[src/rtl/dispatch_window_if.sv]
// dispatch_window_if: fetch-side and sorter-side handshake bundle for the dispatch window.
interface dispatch_window_if #(
    parameter int FETCH_WIDTH = 4,
    parameter int INSTR_W = 24
);
    logic [INSTR_W-1:0] fetch_instr;
    logic fetch_valid;
    logic fetch_ready;
    logic [FETCH_WIDTH*INSTR_W-1:0] win_instr;
    logic [FETCH_WIDTH-1:0] win_valid;
    logic [FETCH_WIDTH-1:0] win_used;
    logic redirect_valid;
    logic flush;
    logic waiting;
    modport master (
        output fetch_instr, fetch_valid, win_used, redirect_valid, flush,
        input fetch_ready, win_instr, win_valid, waiting
    );
    modport slave (
        input fetch_instr, fetch_valid, win_used, redirect_valid, flush,
        output fetch_ready, win_instr, win_valid, waiting
    );
endinterface

[src/rtl/dispatch_window.sv]
// dispatch_window: in-order instruction window with compaction, term squash and redirect wait.
// Define DISPATCH_WINDOW_STATS_EN to add the stat_issued/stat_stall counters.
module dispatch_window #(
    parameter int FETCH_WIDTH = 4,
    parameter int INSTR_W = 24
) (
    input logic clk,
    input logic rst,
    dispatch_window_if.slave bus
`ifdef DISPATCH_WINDOW_STATS_EN
    ,
    output logic [31:0] stat_issued,
    output logic [31:0] stat_stall
`endif
);
    localparam int CW = $clog2(FETCH_WIDTH + 1);
    typedef enum logic {RUN, WAIT_REDIRECT} state_t;
    state_t state, state_nx;
    logic [CW-1:0] count, count_nx, surv;
    logic [FETCH_WIDTH-1:0] valid, valid_nx, eff_used, keep, is_term;
    logic [INSTR_W-1:0] slots [FETCH_WIDTH];
    logic [INSTR_W-1:0] slots_nx [FETCH_WIDTH];
    logic found, cut, append;

    assign bus.fetch_ready = ~rst & (state == RUN) & (count < CW'(FETCH_WIDTH));
    assign bus.win_valid = valid;
    assign bus.waiting = (state == WAIT_REDIRECT);

    for (genvar k = 0; k < FETCH_WIDTH; k++) begin : g_win
        assign bus.win_instr[k*INSTR_W +: INSTR_W] = slots[k];
    end

    // cut goes high once the oldest term has issued; everything younger is squashed
    always_comb begin
        eff_used = bus.win_used & valid;
        found = 1'b0;
        cut = 1'b0;
        surv = '0;
        for (int k = 0; k < FETCH_WIDTH; k++) begin
            slots_nx[k] = slots[k];
            is_term[k] = valid[k] & (slots[k][INSTR_W-1 -: 3] == 3'b111);
        end
        for (int k = 0; k < FETCH_WIDTH; k++) begin
            keep[k] = valid[k] & ~eff_used[k] & ~cut;
            for (int j = 0; j < FETCH_WIDTH; j++)
                if (keep[k] && CW'(j) == surv) slots_nx[j] = slots[k];
            surv = keep[k] ? surv + CW'(1) : surv;
            if (is_term[k] && !found) begin
                found = 1'b1;
                cut = eff_used[k];
            end
        end
        append = bus.fetch_valid & bus.fetch_ready & ~cut;
        for (int j = 0; j < FETCH_WIDTH; j++)
            if (append && CW'(j) == surv) slots_nx[j] = bus.fetch_instr;
        count_nx = bus.flush ? '0 : surv + CW'(append);
        for (int k = 0; k < FETCH_WIDTH; k++)
            valid_nx[k] = CW'(k) < count_nx;
        state_nx = bus.flush ? RUN :
                   cut ? (bus.redirect_valid ? RUN : WAIT_REDIRECT) :
                   (state == WAIT_REDIRECT && bus.redirect_valid) ? RUN : state;
    end

    always_ff @(posedge clk) begin
        if (rst) begin
            state <= RUN;
            count <= '0;
            valid <= '0;
        end else begin
            state <= state_nx;
            count <= count_nx;
            valid <= valid_nx;
        end
    end

    always_ff @(posedge clk) begin
        for (int k = 0; k < FETCH_WIDTH; k++)
            slots[k] <= slots_nx[k];
    end

`ifdef DISPATCH_WINDOW_STATS_EN
    logic [31:0] issued_inc;

    always_comb begin
        issued_inc = '0;
        for (int k = 0; k < FETCH_WIDTH; k++)
            issued_inc = issued_inc + 32'(eff_used[k]);
    end

    always_ff @(posedge clk) begin
        if (rst) begin
            stat_issued <= '0;
            stat_stall <= '0;
        end else begin
            stat_issued <= stat_issued + (bus.flush ? 32'd0 : issued_inc);
            stat_stall <= stat_stall + 32'((state == WAIT_REDIRECT) || (count == CW'(FETCH_WIDTH)));
        end
    end
`endif
endmodule

[src/flat_wrapper.sv]
// flat-port wrapper written by rule: the top's interface ports become plain ports
module dispatch_window_flat 
#(
    parameter int FETCH_WIDTH = 4,
    parameter int INSTR_W = 24
)
  (clk, rst, bus_fetch_instr, bus_fetch_valid, bus_win_used, bus_redirect_valid, bus_flush, bus_fetch_ready, bus_win_instr, bus_win_valid, bus_waiting);
  dispatch_window_if #(.FETCH_WIDTH(FETCH_WIDTH), .INSTR_W(INSTR_W)) bus_i ();
  input logic clk;
  input logic rst;
  input wire logic [$bits(bus_i.fetch_instr)-1:0] bus_fetch_instr;
  input wire logic [$bits(bus_i.fetch_valid)-1:0] bus_fetch_valid;
  input wire logic [$bits(bus_i.win_used)-1:0] bus_win_used;
  input wire logic [$bits(bus_i.redirect_valid)-1:0] bus_redirect_valid;
  input wire logic [$bits(bus_i.flush)-1:0] bus_flush;
  output wire logic [$bits(bus_i.fetch_ready)-1:0] bus_fetch_ready;
  output wire logic [$bits(bus_i.win_instr)-1:0] bus_win_instr;
  output wire logic [$bits(bus_i.win_valid)-1:0] bus_win_valid;
  output wire logic [$bits(bus_i.waiting)-1:0] bus_waiting;
  assign bus_i.fetch_instr = bus_fetch_instr;
  assign bus_i.fetch_valid = bus_fetch_valid;
  assign bus_i.win_used = bus_win_used;
  assign bus_i.redirect_valid = bus_redirect_valid;
  assign bus_i.flush = bus_flush;
  assign bus_fetch_ready = bus_i.fetch_ready;
  assign bus_win_instr = bus_i.win_instr;
  assign bus_win_valid = bus_i.win_valid;
  assign bus_waiting = bus_i.waiting;
  dispatch_window #(.FETCH_WIDTH(FETCH_WIDTH), .INSTR_W(INSTR_W)) u_core (.clk(clk), .rst(rst), .bus(bus_i));
endmodule
[config.mk]
export PLATFORM = asap7
export DESIGN_NAME = dispatch_window_flat
export DESIGN_NICKNAME = d
export VERILOG_FILES = /design/src/rtl/dispatch_window_if.sv /design/src/rtl/dispatch_window.sv /design/src/flat_wrapper.sv
export SDC_FILE = /design/constraint.sdc
export NUM_CORES = 1
export LEC_CHECK = 0
export BUFFER_PORTS_ARGS = -buffer_cell BUFx4_ASAP7_75t_R
export CAP_MARGIN = 20
export CORE_MARGIN = 1
export CORE_UTILIZATION = 28
export CORNER = TC
export DETAILED_ROUTE_END_ITERATION = 8
export PLACE_DENSITY_LB_ADDON = 0.12
export SETUP_SLACK_MARGIN = 30.0
export SYNTH_ARGS = -nofsm -noshare
export SYNTH_HDL_FRONTEND = slang
export SYNTH_SLANG_ARGS = --single-unit
[constraint.sdc]
# times in ps, capacitances in fF
create_clock -name clk -period 495 [get_ports clk]
set_clock_uncertainty 20 [all_clocks]
set_input_delay 49.5 -clock clk [delete_from_list [all_inputs] [get_ports clk]]
set_output_delay 49.5 -clock clk [all_outputs]
set_load 1 [all_outputs]
==> results of run 1 <==
-- routing by layer --
metal,global-route usage,part of all wire,vias to the layer above
M3,0.170,0.48,406
M4,0.0261,0.079,77
M6,0,0,0
M2,0.193,0.42,3917
M7,0,0,-
M5,0.0162,0.029,0
M1,-,-,2693
-- cells by family (layout without fill, tap and decap cells) --
family                 after synthesis  count (layout)  share of synthesized area
AND/OR/NAND/NOR                    169             169                      0.184
flip-flops                         101             101                      0.352
buffers and inverters              172             332                      0.113
AO/OA/AOI/OAI                      253             253                      0.352
-- sequential cells by signal, summed over array words and instances (netlist names) --
signal / count
u_core.bus.waiting: 1
u_core.bus.win_valid: 4
u_core.slots: 96
-- synthesized netlist by cell type, types with 6 or more instances --
master and instances:
INVx1 119, DFFHQNx1 101, AO21x1 100, AND2x2 53, NOR2x1 49, BUFx2 43, AND3x1 41, OA211x2 27
AO221x1 25, AOI21x1 25, AO22x1 24, OAI21x1 14, OAI22x1 13, AOI221x1 11, NAND2x1 7, OA21x2 7
OR4x1 7, BUFx3 6
-- power groups by stage --
stage / Clock, µW / Sequential [µW] / Combinational (µW)
floorplan: 0 / 293 / 86.9
global route: 164 / 289 / 150
detailed placement: 0 / 298 / 139
global placement: 0 / 298 / 138
CTS: 157 / 288 / 143
finish: 156 / 287 / 142
-- tightest hold or removal path, delay by kind of cell --
kind / cells / cell delay [ps]
buffers and inverters: 2 / 40
AO/OA/AOI/OAI: 1 / 21
-- stage by stage --
stage           util  area (µm²)  total power (µW)  hold slack, ps  std cells
2_1_floorplan      -        83.7               380            30.5        695
3_3_place_gp   0.340        99.7               435            32.4        931
3_5_place_dp   0.340        99.7               437            32.5        931
4_1_cts        0.355         104               588            1.70        978
5_1_grt        0.356         104               603          0.0474        981
6_report       0.356         104               585            3.54        981
-- cell type report --
| type | count | area, µm² | share of cell area |
|---|---|---|---|
| multi-input combinational | 422 | 45.0 | 0.431 |
| sequential | 101 | 29.5 | 0.282 |
| timing repair buffer | 197 | 19.1 | 0.183 |
| inverter | 119 | 5.21 | 0.0498 |
| tap | 126 | 3.67 | 0.0352 |
| clock buffer | 15 | 1.92 | 0.0184 |
| clock inverter | 1 | 0.0729 | 0.000698 |
-- worst min path at each step --
stage	from	endpoint	slack (ps)	depth (start not counted)
2_1_floorplan	u_core.slots[0][0]	u_core.slots[0][0]	30	1
3_3_place_gp	u_core.slots[0][6]	u_core.slots[0][6]	32	1
3_5_place_dp	u_core.slots[0][10]	u_core.slots[0][10]	32	1
4_1_cts	bus_fetch_instr[21]	u_core.slots[3][21]	2	3
5_1_grt	bus_fetch_instr[2]	u_core.slots[3][2]	0.05	3
6_report	bus_fetch_instr[21]	u_core.slots[3][21]	4	3
-- timing repair --
action / CTS / global route
pin swaps: 1 / 2
setup buffers: 2 / 2
gates resized for setup: 2 / 3
hold endpoints to repair: 66 / 1
hold buffers: 29 / 1
gates cloned: 0 / 0
setup endpoints to repair: 65 / 33
==> impl_metrics.tcl, run 1 <==
set metrics [dict create \
    final-setup-viol-count 0 \
    crit_fanout 15 \
    cts_buffers 9 \
    drtPass1Iterations 4 \
    fmax_mhz 2210 \
    endpoint_kind "flop" \
    rsz0062_at_grt "no" \
    io_pins 135 \
    m4_length_um 201 \
    endpoint "u_core.slots[0][18]" \
    syn_avg_cell_area_um2 0.120 \
    synth_area_leader_cell "DFFHQNx1" \
    nets 883 \
    fp-row-count 63 \
    synthesis.nets 728 \
    wl_per_cell_um 2.61 \
    drt_iter0_drc 157 \
    async_flop_share 0 \
    clk_latency_ps 69 \
    area_delta_synth_final_pct 24.8 \
    n_fill_cell 1456 \
    status "complete, no violations" \
    ant_nets 0 \
    htreeDepth 3 \
    cts_sinks 101 \
    grt_max_degree 37 \
    layout_commonest_cell "BUFx4" \
    hp-class "input port to flop" \
    initial_core_util 0.286 \
    critical-path-max-stage-delay_ps 72 \
    rr_startpoint "u_core.slots[0][21]" \
    cp_top_family "compound AO/OA/AOI/OAI gates" \
    tns_ps 0 \
    startpoint "u_core.slots[0][21]" \
    dp_slack_ps 9.70 \
    wirelength_um 2560 \
    dpl.hpwl_um 1830 \
    n_antenna_cell 0 \
    relSlewSlack 0.366 \
    finalCriticalPeriod_ps 452 \
    ys_seq_area_frac 0.352 \
    grt_pass1_vias 6762 \
    syn_inst 695 \
    worstMarginPinSlew_ps 203 \
    criticalPathCategory "flop to flop" \
    critPathBufInv 1 \
    grt_pass1_wl_um 3800 \
    ys_seq_elements 101 \
    cp-start-kind "flop" \
    cts_tree "done" \
    regToRegSetupSlack_ps 43 \
    fin_crit_sh 0.913 \
    cpMostUsedCell "OA211x2" \
    clkTransAtPathRegs_ps 32 \
    r2r_end "u_core.slots[0][18]" \
    wl_m2_um 1060 \
    hold_violations 0 \
    dr_wl_m3_um 1220 \
    crit_cells 8 \
    seq_power_share 0.491 \
    drc 0 \
    leakagePower_uw 0.109 \
    grt_overflow 0 \
    power_switching_uw 154 \
    cts_max_path_buffers 2 \
    drv_cap 0 \
    core_area_um2 293 \
    p_comb_frac 0.243 \
    via_per_inst 7.23 \
    grt_use_total 0.0834 \
    r2r_cells 8 \
    power_density_mw_per_mm2 5600 \
    globalplace.congestion 0.544 \
    final_cell_mix "BUFx4, INVx1, DFFHQNx1" \
    setup_slack_ps 43.3 \
    die_h_um 19.3 \
    synthDistinctLibCells 29 \
    internal_power_uw 431 \
    pwr-share-clk 0.266 \
    cp_slowest_cell "OR4x2" \
    crit_chain "OR4x2 -> AND4x1 -> AO211x2 -> OA211x2 -> BUFx3 -> AO221x1 -> OA211x2 -> AOI221x1" \
    die_area_um2 372 \
    io_buffers 134 \
    synth_area_um2 83.7 \
    cts_root_buffer "BUFx4" \
    drv_slew 0 \
    ys.warnings.count 1 \
    crit_required_ps 528 \
    switching_share 0.263 \
    num_vias 7093 \
    drive_gt1_frac 0.366 \
    synth_area_leaders "DFFHQNx1, AO21x1, INVx1" \
    die_x_um 19.3 \
    synth_top_cell_area_share 0.352 \
    cp.arrival_ps 485 \
    ys.flop_type "DFFHQNx1" \
    peakVddDrop_v 0.00145 \
]
Power figures use the tool's default switching activity.
==> run 2: changes to the inputs <==
--- a/config.mk
+++ b/config.mk
@@ -9,2 +9,3 @@
 export CAP_MARGIN = 20
+export CORE_ASPECT_RATIO = 1.5
 export CORE_MARGIN = 1
==> constraint.sdc (replaced) <==
# times in ps, capacitances in fF
create_clock -name clk -period 495 [get_ports clk]
set_clock_uncertainty 20 [all_clocks]
set_input_delay 74.25 -clock clk [delete_from_list [all_inputs] [get_ports clk]]
set_output_delay 74.25 -clock clk [all_outputs]
set_load 1 [all_outputs]
==> impl_metrics.tcl, run 2 (synthesis gave the netlist of run 1 again) <==
set metrics [dict create \
    htreeDepth 3 \
    cts_sinks 101 \
    clkTransAtPathRegs_ps 33 \
    io_pins 135 \
    layout_commonest_cell "BUFx4" \
    grt_overflow 0 \
    drt_iter0_drc 158 \
    globalplace.congestion 0.556 \
    rsz0062_at_grt "no" \
    crit_required_ps 537 \
    stdcell_count 971 \
    worstMarginPinSlew_ps 204 \
    crit_chain "OR4x2 -> OA211x2 -> AO32x2 -> BUFx3 -> NAND2x2 -> AO21x1 -> AOI21x1" \
    io_buffers 134 \
    grt_use_total 0.0819 \
    largest_reg_flops 96 \
    final_core_util 0.346 \
    ant_nets 0 \
    wirelength_um 2550 \
    cp-start-kind "flop" \
    grt_pass1_vias 6500 \
    cts_max_path_buffers 2 \
    fmax_mhz 2190 \
    fp-row-count 78 \
    critical-path-max-stage-delay_ps 86 \
    postPlaceCellArea_um2 99.9 \
    peakVddDrop_v 0.00138 \
    grt_pass1_wl_um 3770 \
    cts_root_buffer "BUFx4" \
    dp_slack_ps -5.84 \
    n_antenna_cell 0 \
    initial_core_util 0.283 \
    drc 0 \
    relSlewSlack 0.362 \
    via_per_inst 6.98 \
    cp.arrival_ps 499 \
    dpl.hpwl_um 1810 \
    wl_per_cell_um 2.63 \
    hp-class "input port to flop" \
    fin_crit_sh 0.924 \
    crit_fanout 35 \
    power_density_mw_per_mm2 5730 \
    final_cell_mix "BUFx4, INVx1, DFFHQNx1" \
    die_h_um 23.2 \
    cts_hold_buffers 0 \
    drv_cap 0 \
    endpoint_kind "flop" \
    status "complete, no violations" \
    die_area_um2 373 \
    leakagePower_uw 0.105 \
    drv_slew 0 \
    tns_ps 0 \
    drtPass1Iterations 4 \
    drive_gt1_frac 0.335 \
    nets 843 \
    setup_slack_ps 37.8 \
    critPathBufInv 1 \
    cp_slowest_cell "NAND2x2" \
    final-setup-viol-count 0 \
    finalCriticalPeriod_ps 457 \
    area_delta_synth_final_pct 22.2 \
    cts_tree "done" \
    cts_buffers 9 \
    clk_latency_ps 70 \
    hold_violations 0 \
    criticalPathCategory "flop to flop" \
    final_area_um2 102 \
    core_area_um2 296 \
    cp_top_family "simple AND/OR/NAND/NOR gates" \
    grt_max_degree 35 \
    num_vias 6779 \
    place_inst 954 \
    die_x_um 16.1 \
    regMostFlops "u_core.slots" \
]
==> run 2: power breakdown <==
| group | switching (µW) | leakage (µW) | internal [µW] |
|---|---|---|---|
| combinational | 53.6 | 0.0796 | 85.4 |
| sequential | 16.6 | 0.0222 | 270 |
| clock | 82.5 | 0.00275 | 78.2 |
| total | 153 | 0.105 | 433 |
==> run 2: worst paths after layout <==
kind / startpoint / to / slack [ps] / depth (start not counted)
max: u_core.slots[0][23] / u_core.slots[1][4] / 38 / 7
min: bus_fetch_instr[1] / u_core.slots[3][1] / 11 / 2
max reg2reg: u_core.slots[0][23] / u_core.slots[1][4] / 38 / 7
min reg2reg: u_core.slots[0][6] / u_core.slots[0][6] / 31 / 1
==> run 2: final cells by class <==
| class | count | area, µm² |
|---|---|---|
| Clock buffer | 15 | 2.03 |
| Clock inverter | 1 | 0.0729 |
| Fill cell | 1470 | 193 |
| Inverter | 119 | 5.21 |
| Multi-Input combinational cell | 423 | 45.1 |
| Sequential cell | 101 | 29.5 |
| Tap cell | 156 | 4.55 |
| Timing Repair Buffer | 156 | 15.8 |
==> run 2: metrics by stage <==
step / total power, µW / hold WS (ps)
final: 586 / 10.9
after global routing: 605 / 4.45
after CTS: 591 / 7.55
after detailed placement: 437 / 32.1
after global placement: 436 / 31.9
after floorplan: 380 / 30.5
==> run 2: what timing repair did <==
action / CTS / global route
setup buffers: 0 / 0
setup endpoints to repair: 48 / 30
cloned: 0 / 1
hold endpoints to repair: 0 / 0
pin swaps: 0 / 3
resized for setup: 3 / 2
==> run 2: layer usage <==
layer  global-route usage  vias up  wire (µm)
M1                      -     2614          -
M2                  0.175     3689        987
M3                  0.177      394       1310
M4                 0.0227       82        190
M5                 0.0216        0         66
M6                      0        0          0
M7                      0        -          0
==> run 3: changes to the inputs <==
--- a/config.mk
+++ b/config.mk
@@ -11,3 +11,3 @@
 export CORE_MARGIN = 1
-export CORE_UTILIZATION = 28
+export CORE_UTILIZATION = 35
 export CORNER = TC
==> constraint.sdc (replaced) <==
# times in ps, capacitances in fF
create_clock -name clk -period 495 [get_ports clk]
set_clock_uncertainty 20 [all_clocks]
set_input_delay 0 -clock clk [delete_from_list [all_inputs] [get_ports clk]]
set_output_delay 0 -clock clk [all_outputs]
set_load 1 [all_outputs]
==> impl_metrics.tcl, run 3 (synthesis gave the netlist of run 1 again) <==
set metrics [dict create \
    crit_required_ps 537 \
    grt_pass1_vias 7240 \
    power_density_mw_per_mm2 5170 \
    critPathBufInv 1 \
    n_antenna_cell 0 \
    regMostFlops "u_core.slots" \
    die_x_um 14.6 \
    hold_violations 0 \
    clk_latency_ps 69 \
    ant_nets 0 \
    peakVddDrop_v 0.00158 \
    finalCriticalPeriod_ps 452 \
    area_delta_synth_final_pct 34.3 \
    die_area_um2 306 \
    dpl.hpwl_um 1690 \
    drv_cap 0 \
    final-setup-viol-count 0 \
    cts_sinks 101 \
    initial_core_util 0.357 \
    drive_gt1_frac 0.437 \
    die_h_um 20.9 \
    cp_top_family "simple AND/OR/NAND/NOR gates" \
    dr_wl_m3_um 1290 \
    wirelength_um 2460 \
    grt_pass1_wl_um 3720 \
    relSlewSlack 0.382 \
    criticalPathCategory "flop to flop" \
    htreeDepth 3 \
    drtPass1Iterations 4 \
    wl_m2_um 899 \
    globalplace.congestion 0.545 \
    drv_slew 0 \
    routed.top_layer "M5" \
    tns_ps 0 \
    rsz0062_at_grt "no" \
    endpoint_kind "flop" \
    grt_max_degree 32 \
    cp.arrival_ps 495 \
    io_buffers 134 \
    fin_crit_sh 0.914 \
    status "complete, no violations" \
    cts_buffers 9 \
    leakagePower_uw 0.118 \
    io_pins 135 \
    fp-row-count 69 \
    drc 0 \
    worstMarginPinSlew_ps 198 \
    m4_length_um 195 \
    clkTransAtPathRegs_ps 32 \
    hp-class "input port to flop" \
    dp_slack_ps 33.1 \
    core_area_um2 234 \
    cts_root_buffer "BUFx4" \
    cp-start-kind "flop" \
    drt_iter0_drc 132 \
    largest_reg_flops 96 \
    cts_tree "done" \
    crit_chain "OR4x2 -> OA21x2 -> AO32x1 -> AND3x1 -> NAND2x1 -> BUFx3 -> OA211x2 -> OAI22x1" \
    grt_overflow 0 \
    via_per_inst 6.75 \
    critical-path-max-stage-delay_ps 73 \
    grt_use_total 0.0977 \
    cp_slowest_cell "OR4x2" \
    crit_fanout 20 \
    cts_max_path_buffers 2 \
    nets 995 \
    num_vias 7461 \
    setup_slack_ps 42.5 \
    wl_per_cell_um 2.23 \
    fmax_mhz 2210 \
    final_cell_mix "BUFx4, BUFx2, INVx1" \
]
run 3: routing by layer:
| layer | up-vias | global-route usage |
|---|---|---|
| M7 | - | 0 |
| M6 | 0 | 0 |
| M5 | 0 | 0.0266 |
| M4 | 84 | 0.0233 |
| M3 | 418 | 0.218 |
| M2 | 4042 | 0.204 |
| M1 | 2917 | - |
run 3: worst min-delay path: stages:
cell	delay, ps
BUFx2	15
BUFx2	17
BUFx2	17
BUFx4	24
BUFx2	23
AO21x1	22
run 3: final cells by class:
cell class / instances / area, µm²
clock inverters: 2 / 0.146
clock buffers: 14 / 1.63
repair buffers: 309 / 27.1
fillers: 1298 / 122
multi-input cells: 422 / 44.9
well taps: 138 / 4.02
flip-flops and latches: 101 / 29.5
inverters: 119 / 5.21
run 3: path summary, 6_finish.rpt:
path | start | depth (start not counted) | slack [ps] | to
min | bus_fetch_instr[23] | 6 | 12 | u_core.slots[3][23]
min reg2reg | u_core.slots[0][17] | 1 | 31 | u_core.slots[0][17]
max reg2reg | u_core.slots[0][22] | 8 | 43 | u_core.slots[0][7]
max | u_core.slots[0][22] | 8 | 43 | u_core.slots[0][7]
run 3: power breakdown:
part | leakage [µW] | switching, µW | internal (µW)
Sequential | 0.0222 | 17.0 | 270
Clock | 0.00218 | 81.9 | 60.7
Combinational | 0.0931 | 55.6 | 96.4
run 3: stage by stage:
step	utilization	cells	power, µW	hold WS [ps]	area [µm²]
6_report	0.480	1105	581	11.9	112
5_1_grt	0.480	1105	599	7.10	112
4_1_cts	0.477	1099	585	7.46	112
3_5_place_dp	0.425	941	434	14.3	99.7
3_3_place_gp	0.425	941	433	14.2	99.7
2_1_floorplan	-	695	380	-13.9	83.7
run 3: what timing repair did:
item,CTS,global route
hold buffers,142,0
pin swaps,0,1
endpoints found under the setup margin,14,26
setup buffers,0,6
gates cloned,0,0
hold endpoints to repair,101,0
resized for setup,2,3
